<file path="config.mk">
export PLATFORM = asap7
export DESIGN_NAME = scan_chain_ctrl_flat
export DESIGN_NICKNAME = d
export VERILOG_FILES = /design/src/rtl/scan_chain_ctrl_if.sv /design/src/rtl/scan_chain_ctrl.sv /design/src/flat_wrapper.sv
export SDC_FILE = /design/constraint.sdc
export NUM_CORES = 1
export LEC_CHECK = 0
export ABC_CLOCK_PERIOD_IN_PS = 550
export BUFFER_PORTS_ARGS = -buffer_cell BUFx2_ASAP7_75t_R
export CORE_ASPECT_RATIO = 2
export CORE_UTILIZATION = 62
export CORNER = BC
export CTS_CLUSTER_DIAMETER = 50
export CTS_CLUSTER_SIZE = 24
export DETAILED_ROUTE_END_ITERATION = 6
export PLACE_DENSITY_LB_ADDON = 0.08
export SKIP_LAST_GASP = 1
export SYNTH_ARGS = -nofsm -noshare
export SYNTH_HDL_FRONTEND = slang
export SYNTH_SLANG_ARGS = --single-unit
</file>
<file path="constraint.sdc">
# times in ps, capacitances in fF
create_clock -name clk -period 550 [get_ports clk]
set_input_delay 27.5 -clock clk [delete_from_list [all_inputs] [get_ports clk]]
set_output_delay 27.5 -clock clk [all_outputs]
set_load 1 [all_outputs]
</file>
<file path="src/rtl/scan_chain_ctrl_if.sv">
// Host-side handshake for the scan-chain controller: operation request and
// pattern in, status and read-back data out.
interface scan_chain_ctrl_if #(
    parameter int CHAIN_LEN = 8
) ();
    logic                 start;
    logic                 skip_reset;
    logic [CHAIN_LEN-1:0] pattern;
    logic                 busy;
    logic                 done;
    logic [CHAIN_LEN-1:0] capture;

    modport master (
        output start, skip_reset, pattern,
        input  busy, done, capture
    );

    modport slave (
        input  start, skip_reset, pattern,
        output busy, done, capture
    );
endinterface

</file>
<file path="src/rtl/scan_chain_ctrl.sv">
// Scan-chain loader/reader: divided scan clock, optional chain-reset pulse,
// LSB-first shift-in of a pattern with simultaneous capture of the old contents.
module scan_chain_ctrl #(
    parameter int   CHAIN_LEN   = 8,
    parameter int   DIV_LOG2    = 7,
    parameter int   RESET_TICKS = 11,
    parameter logic IDLE_DIN    = 1'b1
) (
    input  logic                clk,
    input  logic                rst_n,
    scan_chain_ctrl_if.slave    host,
    input  logic                scan_sout,
    output logic                scan_clk,
    output logic                scan_din,
    output logic                scan_reset,
    output logic [2:0]          state
);
    localparam int IDX_W = $clog2(CHAIN_LEN + 1);
    localparam int RST_W = $clog2(RESET_TICKS + 1);
    localparam logic [DIV_LOG2-1:0] RISE_CNT = DIV_LOG2'((1 << (DIV_LOG2 - 1)) - 1);

    typedef enum logic [2:0] {
        ST_IDLE  = 3'd0,
        ST_RESET = 3'd1,
        ST_SHIFT = 3'd2,
        ST_DONE  = 3'd3
    } state_t;

    state_t               st;
    logic [DIV_LOG2-1:0]  div_cnt;
    logic [DIV_LOG2-1:0]  div_nxt;
    logic                 fall_tick;
    logic                 rise_tick;
    logic                 start_d;
    logic                 start_rise;
    logic                 start_ok;
    logic                 start_pend;
    logic                 accept;
    logic                 busy_q;
    logic                 done_q;
    logic [CHAIN_LEN-1:0] cap_q;
    logic [CHAIN_LEN-1:0] sh_q;
    logic [IDX_W-1:0]     idx;
    logic [RST_W-1:0]     rst_cnt;

    assign div_nxt   = div_cnt + DIV_LOG2'(1);
    assign fall_tick = (div_cnt == '1);
    assign rise_tick = (div_cnt == RISE_CNT);

    assign start_rise = host.start & ~start_d;
    // The DONE->IDLE edge still shows busy=1, yet an edge there must be kept.
    assign start_ok   = ~busy_q | (fall_tick & (st == ST_DONE));
    assign accept     = fall_tick & (st == ST_IDLE) & start_pend;

    assign host.busy    = busy_q;
    assign host.done    = done_q;
    assign host.capture = cap_q;
    assign state        = st;

    always_ff @(posedge clk or negedge rst_n) begin
        if (!rst_n) begin
            div_cnt  <= '0;
            scan_clk <= 1'b0;
        end else begin
            div_cnt  <= div_nxt;
            scan_clk <= div_nxt[DIV_LOG2-1];
        end
    end

    always_ff @(posedge clk or negedge rst_n) begin
        if (!rst_n) begin
            start_d    <= 1'b0;
            start_pend <= 1'b0;
        end else begin
            start_d <= host.start;
            if (accept)
                start_pend <= 1'b0;
            else if (start_rise && start_ok)
                start_pend <= 1'b1;
        end
    end

    always_ff @(posedge clk or negedge rst_n) begin
        if (!rst_n) begin
            st         <= ST_IDLE;
            scan_din   <= IDLE_DIN;
            scan_reset <= 1'b0;
            busy_q     <= 1'b0;
            done_q     <= 1'b0;
            cap_q      <= '0;
            sh_q       <= '0;
            idx        <= '0;
            rst_cnt    <= '0;
        end else begin
            done_q <= 1'b0;
            // idx counts bits already driven; no sample until bit 0 is on the pin.
            if (rise_tick && st == ST_SHIFT && idx != '0)
                cap_q <= (cap_q >> 1) | (CHAIN_LEN'(scan_sout) << (CHAIN_LEN - 1));
            if (fall_tick) begin
                case (st)
                    ST_IDLE: begin
                        scan_din   <= IDLE_DIN;
                        scan_reset <= 1'b0;
                        if (start_pend) begin
                            sh_q    <= host.pattern;
                            busy_q  <= 1'b1;
                            idx     <= '0;
                            rst_cnt <= '0;
                            st      <= host.skip_reset ? ST_SHIFT : ST_RESET;
                        end
                    end
                    ST_RESET: begin
                        if (rst_cnt == RST_W'(RESET_TICKS)) begin
                            scan_reset <= 1'b0;
                            scan_din   <= sh_q[0];
                            sh_q       <= sh_q >> 1;
                            idx        <= IDX_W'(1);
                            st         <= ST_SHIFT;
                        end else begin
                            scan_reset <= 1'b1;
                            rst_cnt    <= rst_cnt + RST_W'(1);
                        end
                    end
                    ST_SHIFT: begin
                        if (idx == IDX_W'(CHAIN_LEN)) begin
                            scan_din <= IDLE_DIN;
                            done_q   <= 1'b1;
                            st       <= ST_DONE;
                        end else begin
                            scan_din <= sh_q[0];
                            sh_q     <= sh_q >> 1;
                            idx      <= idx + IDX_W'(1);
                        end
                    end
                    ST_DONE: begin
                        busy_q <= 1'b0;
                        st     <= ST_IDLE;
                    end
                    default: begin
                        scan_din   <= IDLE_DIN;
                        scan_reset <= 1'b0;
                        busy_q     <= 1'b0;
                        st         <= ST_IDLE;
                    end
                endcase
            end
        end
    end
endmodule

</file>
<file path="src/flat_wrapper.sv">
// flat-port wrapper written by rule: the top's interface ports become plain ports
module scan_chain_ctrl_flat 
#(
    parameter int   CHAIN_LEN   = 8,
    parameter int   DIV_LOG2    = 7,
    parameter int   RESET_TICKS = 11,
    parameter logic IDLE_DIN    = 1'b1
)
  (clk, rst_n, scan_sout, scan_clk, scan_din, scan_reset, state, host_start, host_skip_reset, host_pattern, host_busy, host_done, host_capture);
  scan_chain_ctrl_if #(.CHAIN_LEN(CHAIN_LEN)) host_i ();
  input  logic clk;
  input  logic rst_n;
  input  logic scan_sout;
  output logic scan_clk;
  output logic scan_din;
  output logic scan_reset;
  output logic [2:0] state;
  input wire logic [$bits(host_i.start)-1:0] host_start;
  input wire logic [$bits(host_i.skip_reset)-1:0] host_skip_reset;
  input wire logic [$bits(host_i.pattern)-1:0] host_pattern;
  output wire logic [$bits(host_i.busy)-1:0] host_busy;
  output wire logic [$bits(host_i.done)-1:0] host_done;
  output wire logic [$bits(host_i.capture)-1:0] host_capture;
  assign host_i.start = host_start;
  assign host_i.skip_reset = host_skip_reset;
  assign host_i.pattern = host_pattern;
  assign host_busy = host_i.busy;
  assign host_done = host_i.done;
  assign host_capture = host_i.capture;
  scan_chain_ctrl #(.CHAIN_LEN(CHAIN_LEN), .DIV_LOG2(DIV_LOG2), .RESET_TICKS(RESET_TICKS), .IDLE_DIN(IDLE_DIN)) u_core (.clk(clk), .rst_n(rst_n), .host(host_i), .scan_sout(scan_sout), .scan_clk(scan_clk), .scan_din(scan_din), .scan_reset(scan_reset), .state(state));
endmodule
</file>
Word level (Yosys, flattened, before mapping)
Cells that the tools add are included.
{"block": "totals", "reg_bits": 41, "input_bits": 13, "output_inout_bits": 16, "elab_cells": 82}
{"block": "op_classes", "add_sub_neg": 3, "eq_ne": 12, "n_mux": 27, "bitwise_logic": 11, "n_reduce_logical": 16}
{"op": "2-to-1 mux 8 bit", "count": 3}
{"op": "case mux 8 bit (3 select lines)", "count": 1}
{"op": "2-to-1 mux 4 bit", "count": 4}
{"op": "case mux 4 bit (3 select lines)", "count": 1}
{"op": "2-to-1 mux 1 bit", "count": 9}
{"op": "2-to-1 mux 3 bit", "count": 3}
{"op": "case mux 3 bit (3 select lines)", "count": 1}
{"op": "adder 4 x 1 -> 4 bit (second input constant)", "count": 2}
{"op": "equality test 4 bit (second input constant)", "count": 2}
{"op": "bitwise OR 7 x 8 -> 8 bit", "count": 1}
{"op": "case mux 4 bit (2 select lines)", "count": 1}
{"op": "AND reduction 4 bit", "count": 2}
{"op": "adder 7 x 1 -> 7 bit (second input constant)", "count": 1}
{"op": "equality test 7 x 6 -> 1 bit (second input constant)", "count": 1}
{"op": "equality test 7 bit (second input constant)", "count": 1}
{"op": "equality test 3 x 2 -> 1 bit (second input constant)", "count": 2}
{"op": "inequality test 2 bit (second input constant)", "count": 3}
{"op": "AND reduction 3 bit", "count": 2}
{"op": "inverter 1 bit", "count": 5}
{"op": "AND reduction 5 bit", "count": 1}
{"op": "bitwise AND 1 bit", "count": 4}
{"op": "inequality test 2 x 1 -> 1 bit (second input constant)", "count": 2}
{"op": "case mux 1 bit (2 select lines)", "count": 2}
{"op": "nonzero test 2 bit", "count": 2}
{"op": "10 further kinds", "count": 13}

Logic depth before layout (Yosys ltp)
Gate-level depths: netlist (run 1).
{"block": "logic_depth", "depth_word": 6, "ltp_mapped": 8, "mapped_depth_nobuf": 5}

Worst setup path before layout (run 1)
No wires, ideal clock.
{"block": "synth_path", "path_kind": "flip-flop to flip-flop", "from": "register u_core.div_cnt[0]", "to": "register u_core.sh_q[1]", "arrival_time_ps": 211.0, "required_time_ps": 535.3, "setup_slack_ps": 324.3, "stages_incl_launch_ff": 7, "n_path_buf": 1, "period_less_slack_ps": 225.7, "path_cell_list": "DFFASRHQNx1 -> OR5x2 -> OR4x1 -> AO221x2 -> BUFx6f -> NAND2x1 -> OA21x2"}
{"block": "synth_between", "elab_chain_len": 2}
{"item": "start: declaration", "line_no": "scan_chain_ctrl.sv:30", "source": "logic [DIV_LOG2-1:0] div_cnt;"}
{"item": "start signal: assignment", "line_no": "scan_chain_ctrl.sv:65", "source": "div_cnt <= div_nxt;"}
{"item": "equality test 7 bit", "line_no": "scan_chain_ctrl.sv:47", "source": "assign fall_tick = (div_cnt == '1);"}
{"item": "AND reduction 5 bit (no source line)"}
{"item": "end signal: assignment", "line_no": "scan_chain_ctrl.sv:105", "source": "sh_q <= host.pattern;"}
{"item": "end signal: assignment", "line_no": "scan_chain_ctrl.sv:116", "source": "sh_q <= sh_q >> 1;"}
{"item": "end signal: assignment", "line_no": "scan_chain_ctrl.sv:131", "source": "sh_q <= sh_q >> 1;"}
{"item": "end: declaration", "line_no": "scan_chain_ctrl.sv:42", "source": "logic [CHAIN_LEN-1:0] sh_q;"}
Every way passes these cells.
A chain may end at the register's enable or synchronous reset.

Worst setup path after layout (run 1)
{"block": "layout_path", "from": "register u_core.div_cnt[0]", "to": "register u_core.idx[1]"}
{"block": "layout_between", "elab_chain_len": 2}
{"item": "equality test 7 bit", "line_no": "scan_chain_ctrl.sv:47"}
{"item": "AND reduction 5 bit (no source line)"}
{"item": "end signal: assignment", "line_no": "scan_chain_ctrl.sv:132", "source": "idx <= idx + IDX_W'(1);"}
{"item": "end: declaration", "line_no": "scan_chain_ctrl.sv:43", "source": "logic [IDX_W-1:0] idx;"}
Every way passes these cells.

==> flow_summary.json, run 1 <==
{
  "status": "completed",
  "async_reset_ff_share_pct": 100,
  "hold_slack_ps": 4.26,
  "io_pins": 29,
  "max_freq_ghz": 3.73,
  "max_slew_margin_pct": 58.0,
  "tns_ps": 0,
  "grt_pass1_wl_um": 812,
  "gp_congestion": 0.515,
  "cts_tree": "done",
  "power_uw": 135,
  "clk_latency_ps": 38,
  "hold_viol_final": 0,
  "pre_cts_slack_ps": 288,
  "die_h_um": 11.8,
  "dr.pass1.iters": 3,
  "synth_seq_cells": 39,
  "post-route-min-period_ps": 268,
  "worstPathArrival_ps": 294,
  "die_w_um": 6.88,
  "ant_nets": 0,
  "io_buffers": 27,
  "placed_area_um2": 34.4,
  "finalWirelength_um": 463,
  "grt_usage_pct": 7.59,
  "synth_top_area_share_pct": 50.0,
  "synth.largest_area_cell": "DFFASRHQNx1",
  "synth_area_um2": 29.5,
  "std_cell_rows": 35,
  "antenna_cells": 0,
  "vias_per_cell": 5.61,
  "area_delta_synth_final_pct": 19.8,
  "finalSetupViolCount": 0,
  "crit_required_ps": 575,
  "setup_slack_ps": 282,
  "powerDensity_nw_per_um2": 3820,
  "min_path_type": "in2async",
  "crit_fanout": 23,
  "cts_buffers": 5,
  "syn_area_per_cell_um2": 0.145,
  "period_share_pct": 48.8,
  "grt_start_max_net_pins": 40,
  "synth_area_leaders": "DFFASRHQNx1 (50%), OA21x2 (10%), NAND2x1 (8.3%)",
  "design_area_um2": 35.4,
  "report.final.slew_viol_count": 0,
  "path_clk_slew_ps": 25,
  "clockBufferDepth": 2,
  "leakagePower_nw": 17.4,
  "synth_warnings": 1,
  "dieArea_um2": 80.9,
  "cts_resized": 0,
  "rsz0062_at_grt": "no",
  "post-cts-setup-buffer-count": 0,
  "ys.flop_type": "DFFASRHQNx1",
  "r2r_end": "u_core.idx[1]",
  "core_area_um2": 45.4,
  "nets": 282,
  "startpoint_type": "flip-flop",
  "maxCapViolations": 0,
  "dp_hpwl_um": 352,
  "tightest_slew_ps": 134,
  "worstRegToRegCells": 5,
  "cts-htree-levels": 2,
  "root_buffer": "BUFx2",
  "drive_above_1_share_pct": 30.4,
  "initial_core_util_pct": 65.0,
  "avgRoutedWirePerCell_um": 1.36,
  "r2r_slack_ps": 282,
  "drtIter0Drc": 55,
  "vdd_drop_max_mv": 2.18,
  "ys_types": 27,
  "route.detailed.drc": 0,
  "clock_skew_ps": 3.19,
  "ctsHoldBuffers": 3,
  "r2r_start": "u_core.div_cnt[0]",
  "grt_pass1_vias": 1852,
  "dr_total_vias": 1909,
  "grt_overflow_total": 0,
  "cts.sink_count": 39,
  "crit_type": "reg2reg",
  "synthCells": 204,
  "end_kind": "flip-flop",
  "yosysSeqAreaShare_pct": 50.0
}
cell type report:
type	instances	area (um2)
Clock buffer	8	0.787
Fill cell	241	10.0
Multi-Input combinational cell	126	12.7
Timing Repair Buffer	30	2.19
Tie cell	40	1.75
Tap cell	70	2.04
Inverter	27	1.18
Sequential cell	39	14.8
sequential cells by signal, summed over array words and instances, names as in the netlist, 2 cells and up:
signal               flops
u_core.idx               4
u_core.rst_cnt           4
u_core.div_cnt           7
u_core.state             2
u_core.host.capture      8
u_core.sh_q              8
worst max-delay path by stage:
stage / startpoint / endpoint / slack (ps) / depth (start not counted)
floorplan: u_core.div_cnt[0] / u_core.sh_q[1] / 324 / 6
global placement: u_core.div_cnt[0] / u_core.idx[1] / 291 / 5
detailed placement: u_core.div_cnt[0] / u_core.idx[1] / 288 / 5
CTS: u_core.div_cnt[0] / u_core.idx[1] / 284 / 5
global route: u_core.div_cnt[0] / u_core.idx[1] / 275 / 5
finish: u_core.div_cnt[0] / u_core.idx[1] / 282 / 5
placed cells by master, fill, tap and decap left out, types with 4 or more instances in the layout:
cell         count
BUFx2           36
OAI21x1          8
DFFASRHQNx1     39
NOR2x1           4
TIEHIx1         39
AND3x1           6
NAND2x1         28
AND2x2           4
INVx1           27
AO21x1          15
AND4x1           4
OR3x1            8
XOR2x2           5
OA21x2          30
where the power goes:
group,total (mW),switching (mW),internal [mW]
Combinational,0.00874,0.00578,0.00295
Clock,0.0640,0.0332,0.0309
Sequential,0.0625,0.0000695,0.0624
Total,0.135,0.0390,0.0962
critical path, cell delays in order, from the launching register on:
cell and delay (ps):
DFFASRHQNx1 57, OR5x2 51, OR4x1 36, AO221x2 56, OR5x1 42, OAI21x1 7
Yosys cell counts, types with 2 or more instances:
library cell and count:
INVx1 27, BUFx3 2, XOR2x2 5, NOR2x1 4, NAND2x1 28, OR3x1 8
BUFx2 7, AOI21x1 3, AND2x2 4, OR4x1 2, OAI21x1 8, OA21x2 30
AND3x1 6, AO21x1 15, DFFASRHQNx1 39, OR5x1 2, AND4x1 4
cell families after synthesis:
kind of cell / after synthesis / synth area share, %
AO/OA/AOI/OAI: 58 / 20.1
XOR/XNOR: 6 / 3.26
buffers and inverters: 37 / 6.81
flip-flops: 39 / 50.0
other: 2 / 0.296
AND/OR/NAND/NOR: 62 / 19.5
per-layer routing:
metal / GRT usage, % / routed length [um] / vias up
M7: 0 / 0 / -
M6: 0 / 0 / 0
M5: 2.65 / 19 / 0
M4: 2.46 / 25 / 22
M3: 17.4 / 261 / 78
M2: 14.3 / 156 / 1049
M1: - / - / 760
stage by stage:
step,std cells,utilization [%]
2_1_floorplan,242,-
6_report,340,77.9
4_1_cts,340,77.9
3_5_place_dp,329,75.7
3_3_place_gp,329,75.7
5_1_grt,340,77.9
(Power assumes the default switching activity.)
==> run 2, diff against run 1 <==
--- a/config.mk
+++ b/config.mk
@@ -5,10 +5,11 @@
 export SDC_FILE = /design/constraint.sdc
 export NUM_CORES = 1
 export LEC_CHECK = 0
-export ABC_CLOCK_PERIOD_IN_PS = 550
+export ABC_AREA = 1
+export ABC_CLOCK_PERIOD_IN_PS = 280
 export BUFFER_PORTS_ARGS = -buffer_cell BUFx2_ASAP7_75t_R
 export CORE_ASPECT_RATIO = 2
-export CORE_UTILIZATION = 62
+export CORE_UTILIZATION = 59
 export CORNER = BC
 export CTS_CLUSTER_DIAMETER = 50
 export CTS_CLUSTER_SIZE = 24
==> constraint.sdc (replaced) <==
# times in ps, capacitances in fF
create_clock -name clk -period 280 [get_ports clk]
set_input_delay 14 -clock clk [delete_from_list [all_inputs] [get_ports clk]]
set_output_delay 14 -clock clk [all_outputs]
set_load 1 [all_outputs]
==> run 2 against run 1 <==
  * The flow now finishes with violations (hold timing)
  * Register-to-register slack got worse by 230 ps
  * Sequential cell count is the same
  * Highest routed layer unchanged
  * Critical path depth increased by 1
  * Combinational power is 90% higher
  * Wire length rose by 27%
  * Worst hold slack worse by 9.1 ps
  * Worst setup slack got worse by 230 ps
  * Cell count is 21% higher
==> flow_summary.json, run 2 <==
{
  "status": "finished, violations left",
  "violations": "hold timing",
  "die_w_um": 7.56,
  "cpMostUsedCell": "NOR2x2",
  "ys.flop_type": "DFFASRHQNx1",
  "setup_slack_ps": 47.3,
  "post-route-min-period_ps": 233,
  "cts_resized": 0,
  "synth_area_um2": 36.4,
  "finalWirelength_um": 586,
  "pre_cts_slack_ps": 52.3,
  "die_h_um": 13.1,
  "nets": 343,
  "cts_tree": "done",
  "startpoint": "u_core.state[1]",
  "wl_m4_um": 37,
  "grt_pass1_wl_um": 1000,
  "end_kind": "flip-flop",
  "synth_warnings": 1,
  "syn_area_per_cell_um2": 0.142,
  "path_buf_inv": 1,
  "antenna_cells": 0,
  "crit_fanout": 14,
  "seqPwrFrac_pct": 44.3,
  "grt_start_max_net_pins": 40,
  "tightest_slew_ps": 145,
  "hold_slack_ps": -4.85,
  "tns_ps": 0,
  "m2Wirelength_um": 188,
  "grt_overflow_total": 0,
  "crit_slowest_cell": "DFFASRHQNx1",
  "finalSetupViolCount": 0,
  "synth_seq_cells": 39,
  "grt_usage_pct": 7.69,
  "clk_latency_ps": 42,
  "gp_congestion": 0.560,
  "synthCells": 257,
  "p_int_uw": 227,
  "maxCapViolations": 0,
  "dr.pass1.iters": 2,
  "dieArea_um2": 99.0,
  "std_cell_rows": 40,
  "ys_types": 29,
  "cts_buffers": 5,
  "avgRoutedWirePerCell_um": 1.43,
  "period_share_pct": 83.1,
  "synth.largest_area_cell": "DFFASRHQNx1",
  "powerDensity_nw_per_um2": 7180,
  "netSwitchingPower_uw": 82.4,
  "crit_type": "reg2reg",
  "cp_num_cells": 6,
  "cts-htree-levels": 2,
  "root_buffer": "BUFx4",
  "wl_m3_um": 340,
  "clkPwrFrac_pct": 50.3,
  "io_buffers": 27,
  "crit_required_ps": 310,
  "crit_chain": "INVx8 -> NOR2x2 -> OAI21x1 -> NAND3x2 -> NOR3x1 -> NOR2x2",
  "drtIter0Drc": 33,
  "async_reset_ff_share_pct": 100,
  "worstRegToRegCells": 6,
  "initial_core_util_pct": 61.2,
  "vdd_drop_max_mv": 9.69,
  "startpoint_type": "flip-flop",
  "crit_family": "simple AND/OR/NAND/NOR gates",
  "hold_viol_final": 3,
  "synth_top_area_share_pct": 40.6,
  "yosysSeqAreaShare_pct": 40.6,
  "report.final.slew_viol_count": 0,
  "mostFrequentLayoutCells": "INVx1 (39), DFFASRHQNx1 (39), TIEHIx1 (39)",
  "critical_path.endpoint": "u_core.idx[1]",
  "drive_above_1_share_pct": 24.8,
  "leakagePower_nw": 22.3,
  "r2r_start": "u_core.state[1]",
  "clockBufferDepth": 2,
  "grt_pass1_vias": 2289,
  "switching_share_pct": 26.7,
  "core_area_um2": 59.5,
  "r2r_end": "u_core.idx[1]",
  "io_pins": 29,
  "clock_skew_ps": 2.62,
  "synth_commonest_cells": "DFFASRHQNx1 (39), INVx1 (39), NAND2x1 (37)",
  "synth_area_leaders": "DFFASRHQNx1 (41%), OAI21x1 (9.3%), NAND2x1 (8.9%)",
  "min_path_type": "in2async",
  "vias_per_cell": 5.52,
  "dr_total_vias": 2267,
  "dp_hpwl_um": 453,
  "path_clk_slew_ps": 17,
  "route.detailed.drc": 0,
  "max_stage_delay_ps": 79,
  "max_freq_ghz": 4.30,
  "pwr-share-comb_pct": 5.4,
  "cts.sink_count": 39,
  "max_slew_margin_pct": 54.7,
  "worstPathArrival_ps": 263,
  "ant_nets": 0,
  "rsz0062_at_grt": "no",
  "area_delta_synth_final_pct": 18.1,
  "r2r_slack_ps": 47
}
-- run 2: cell count changes in the layout (fill, tap and decap cells not counted), sizes merged, moves of 8 or more --
cell and change:
OA21 -30, NOR2 +24, OAI21 +21, INV +18, AOI21 +15, NAND2 +13
NOR3 +12, OR3 -8
-- run 2: how the worst min path moves through the flow --
stage / slack (ps) / endpoint
after floorplan: -12 / u_core.scan_din
after global placement: 16 / u_core.start_d
final: -5 / u_core.sh_q[3]
after global routing: 0.2 / u_core.state[0]
after detailed placement: 16 / u_core.start_d
after CTS: 0.4 / u_core.sh_q[0]
-- run 2: layer usage --
| layer | up-vias | GRT usage [%] | share of wire (%) |
|---|---|---|---|
| M3 | 80 | 17.8 | 58 |
| M1 | 901 | - | - |
| M6 | 0 | 0 | 0 |
| M5 | 0 | 3.01 | 3.2 |
| M4 | 19 | 2.31 | 6.3 |
| M2 | 1267 | 13.8 | 32 |
| M7 | - | 0 | 0 |
-- run 2: cells by family after synthesis --
group           synth area share [%]
other cells                    0.240
xor+xnor                        2.20
compound gates                  18.4
simple gates                    29.4
flops                           40.6
buf+inv                         9.13
-- run 2: timing repair --
| item | 4_1_cts | 5_1_grt |
|---|---|---|
| setup buffers | 0 | 0 |
| hold buffers | 8 | 0 |
| hold endpoints to repair | 43 | 0 |
-- run 2: area by class of cell --
cell class	count	area, um2
clock inverters	1	0.0729
well taps	80	2.33
fillers	334	16.5
tie cells	40	1.75
repair buffers	38	2.81
multi-input cells	162	18.2
clock buffers	7	0.919
flip-flops and latches	39	14.8
inverters	44	2.13
-- run 2: power by group through the flow --
stage	sequential (mW)	combinational, mW	clock (mW)
global placement	0.141	0.0140	0
CTS	0.137	0.0165	0.157
global route	0.137	0.0178	0.162
detailed placement	0.141	0.0141	0
finish	0.137	0.0166	0.155
floorplan	0.141	0.00600	0
-- run 2: metrics by stage --
| stage | power (mW) | cell area, um2 | utilization (%) | std cells |
|---|---|---|---|---|
| finish | 0.309 | 43.0 | 72.3 | 411 |
| global route | 0.317 | 43.0 | 72.3 | 411 |
| CTS | 0.310 | 43.0 | 72.3 | 411 |
| detailed placement | 0.155 | 41.5 | 69.7 | 395 |
| global placement | 0.155 | 41.5 | 69.7 | 395 |
| floorplan | 0.147 | 38.1 | - | 295 |
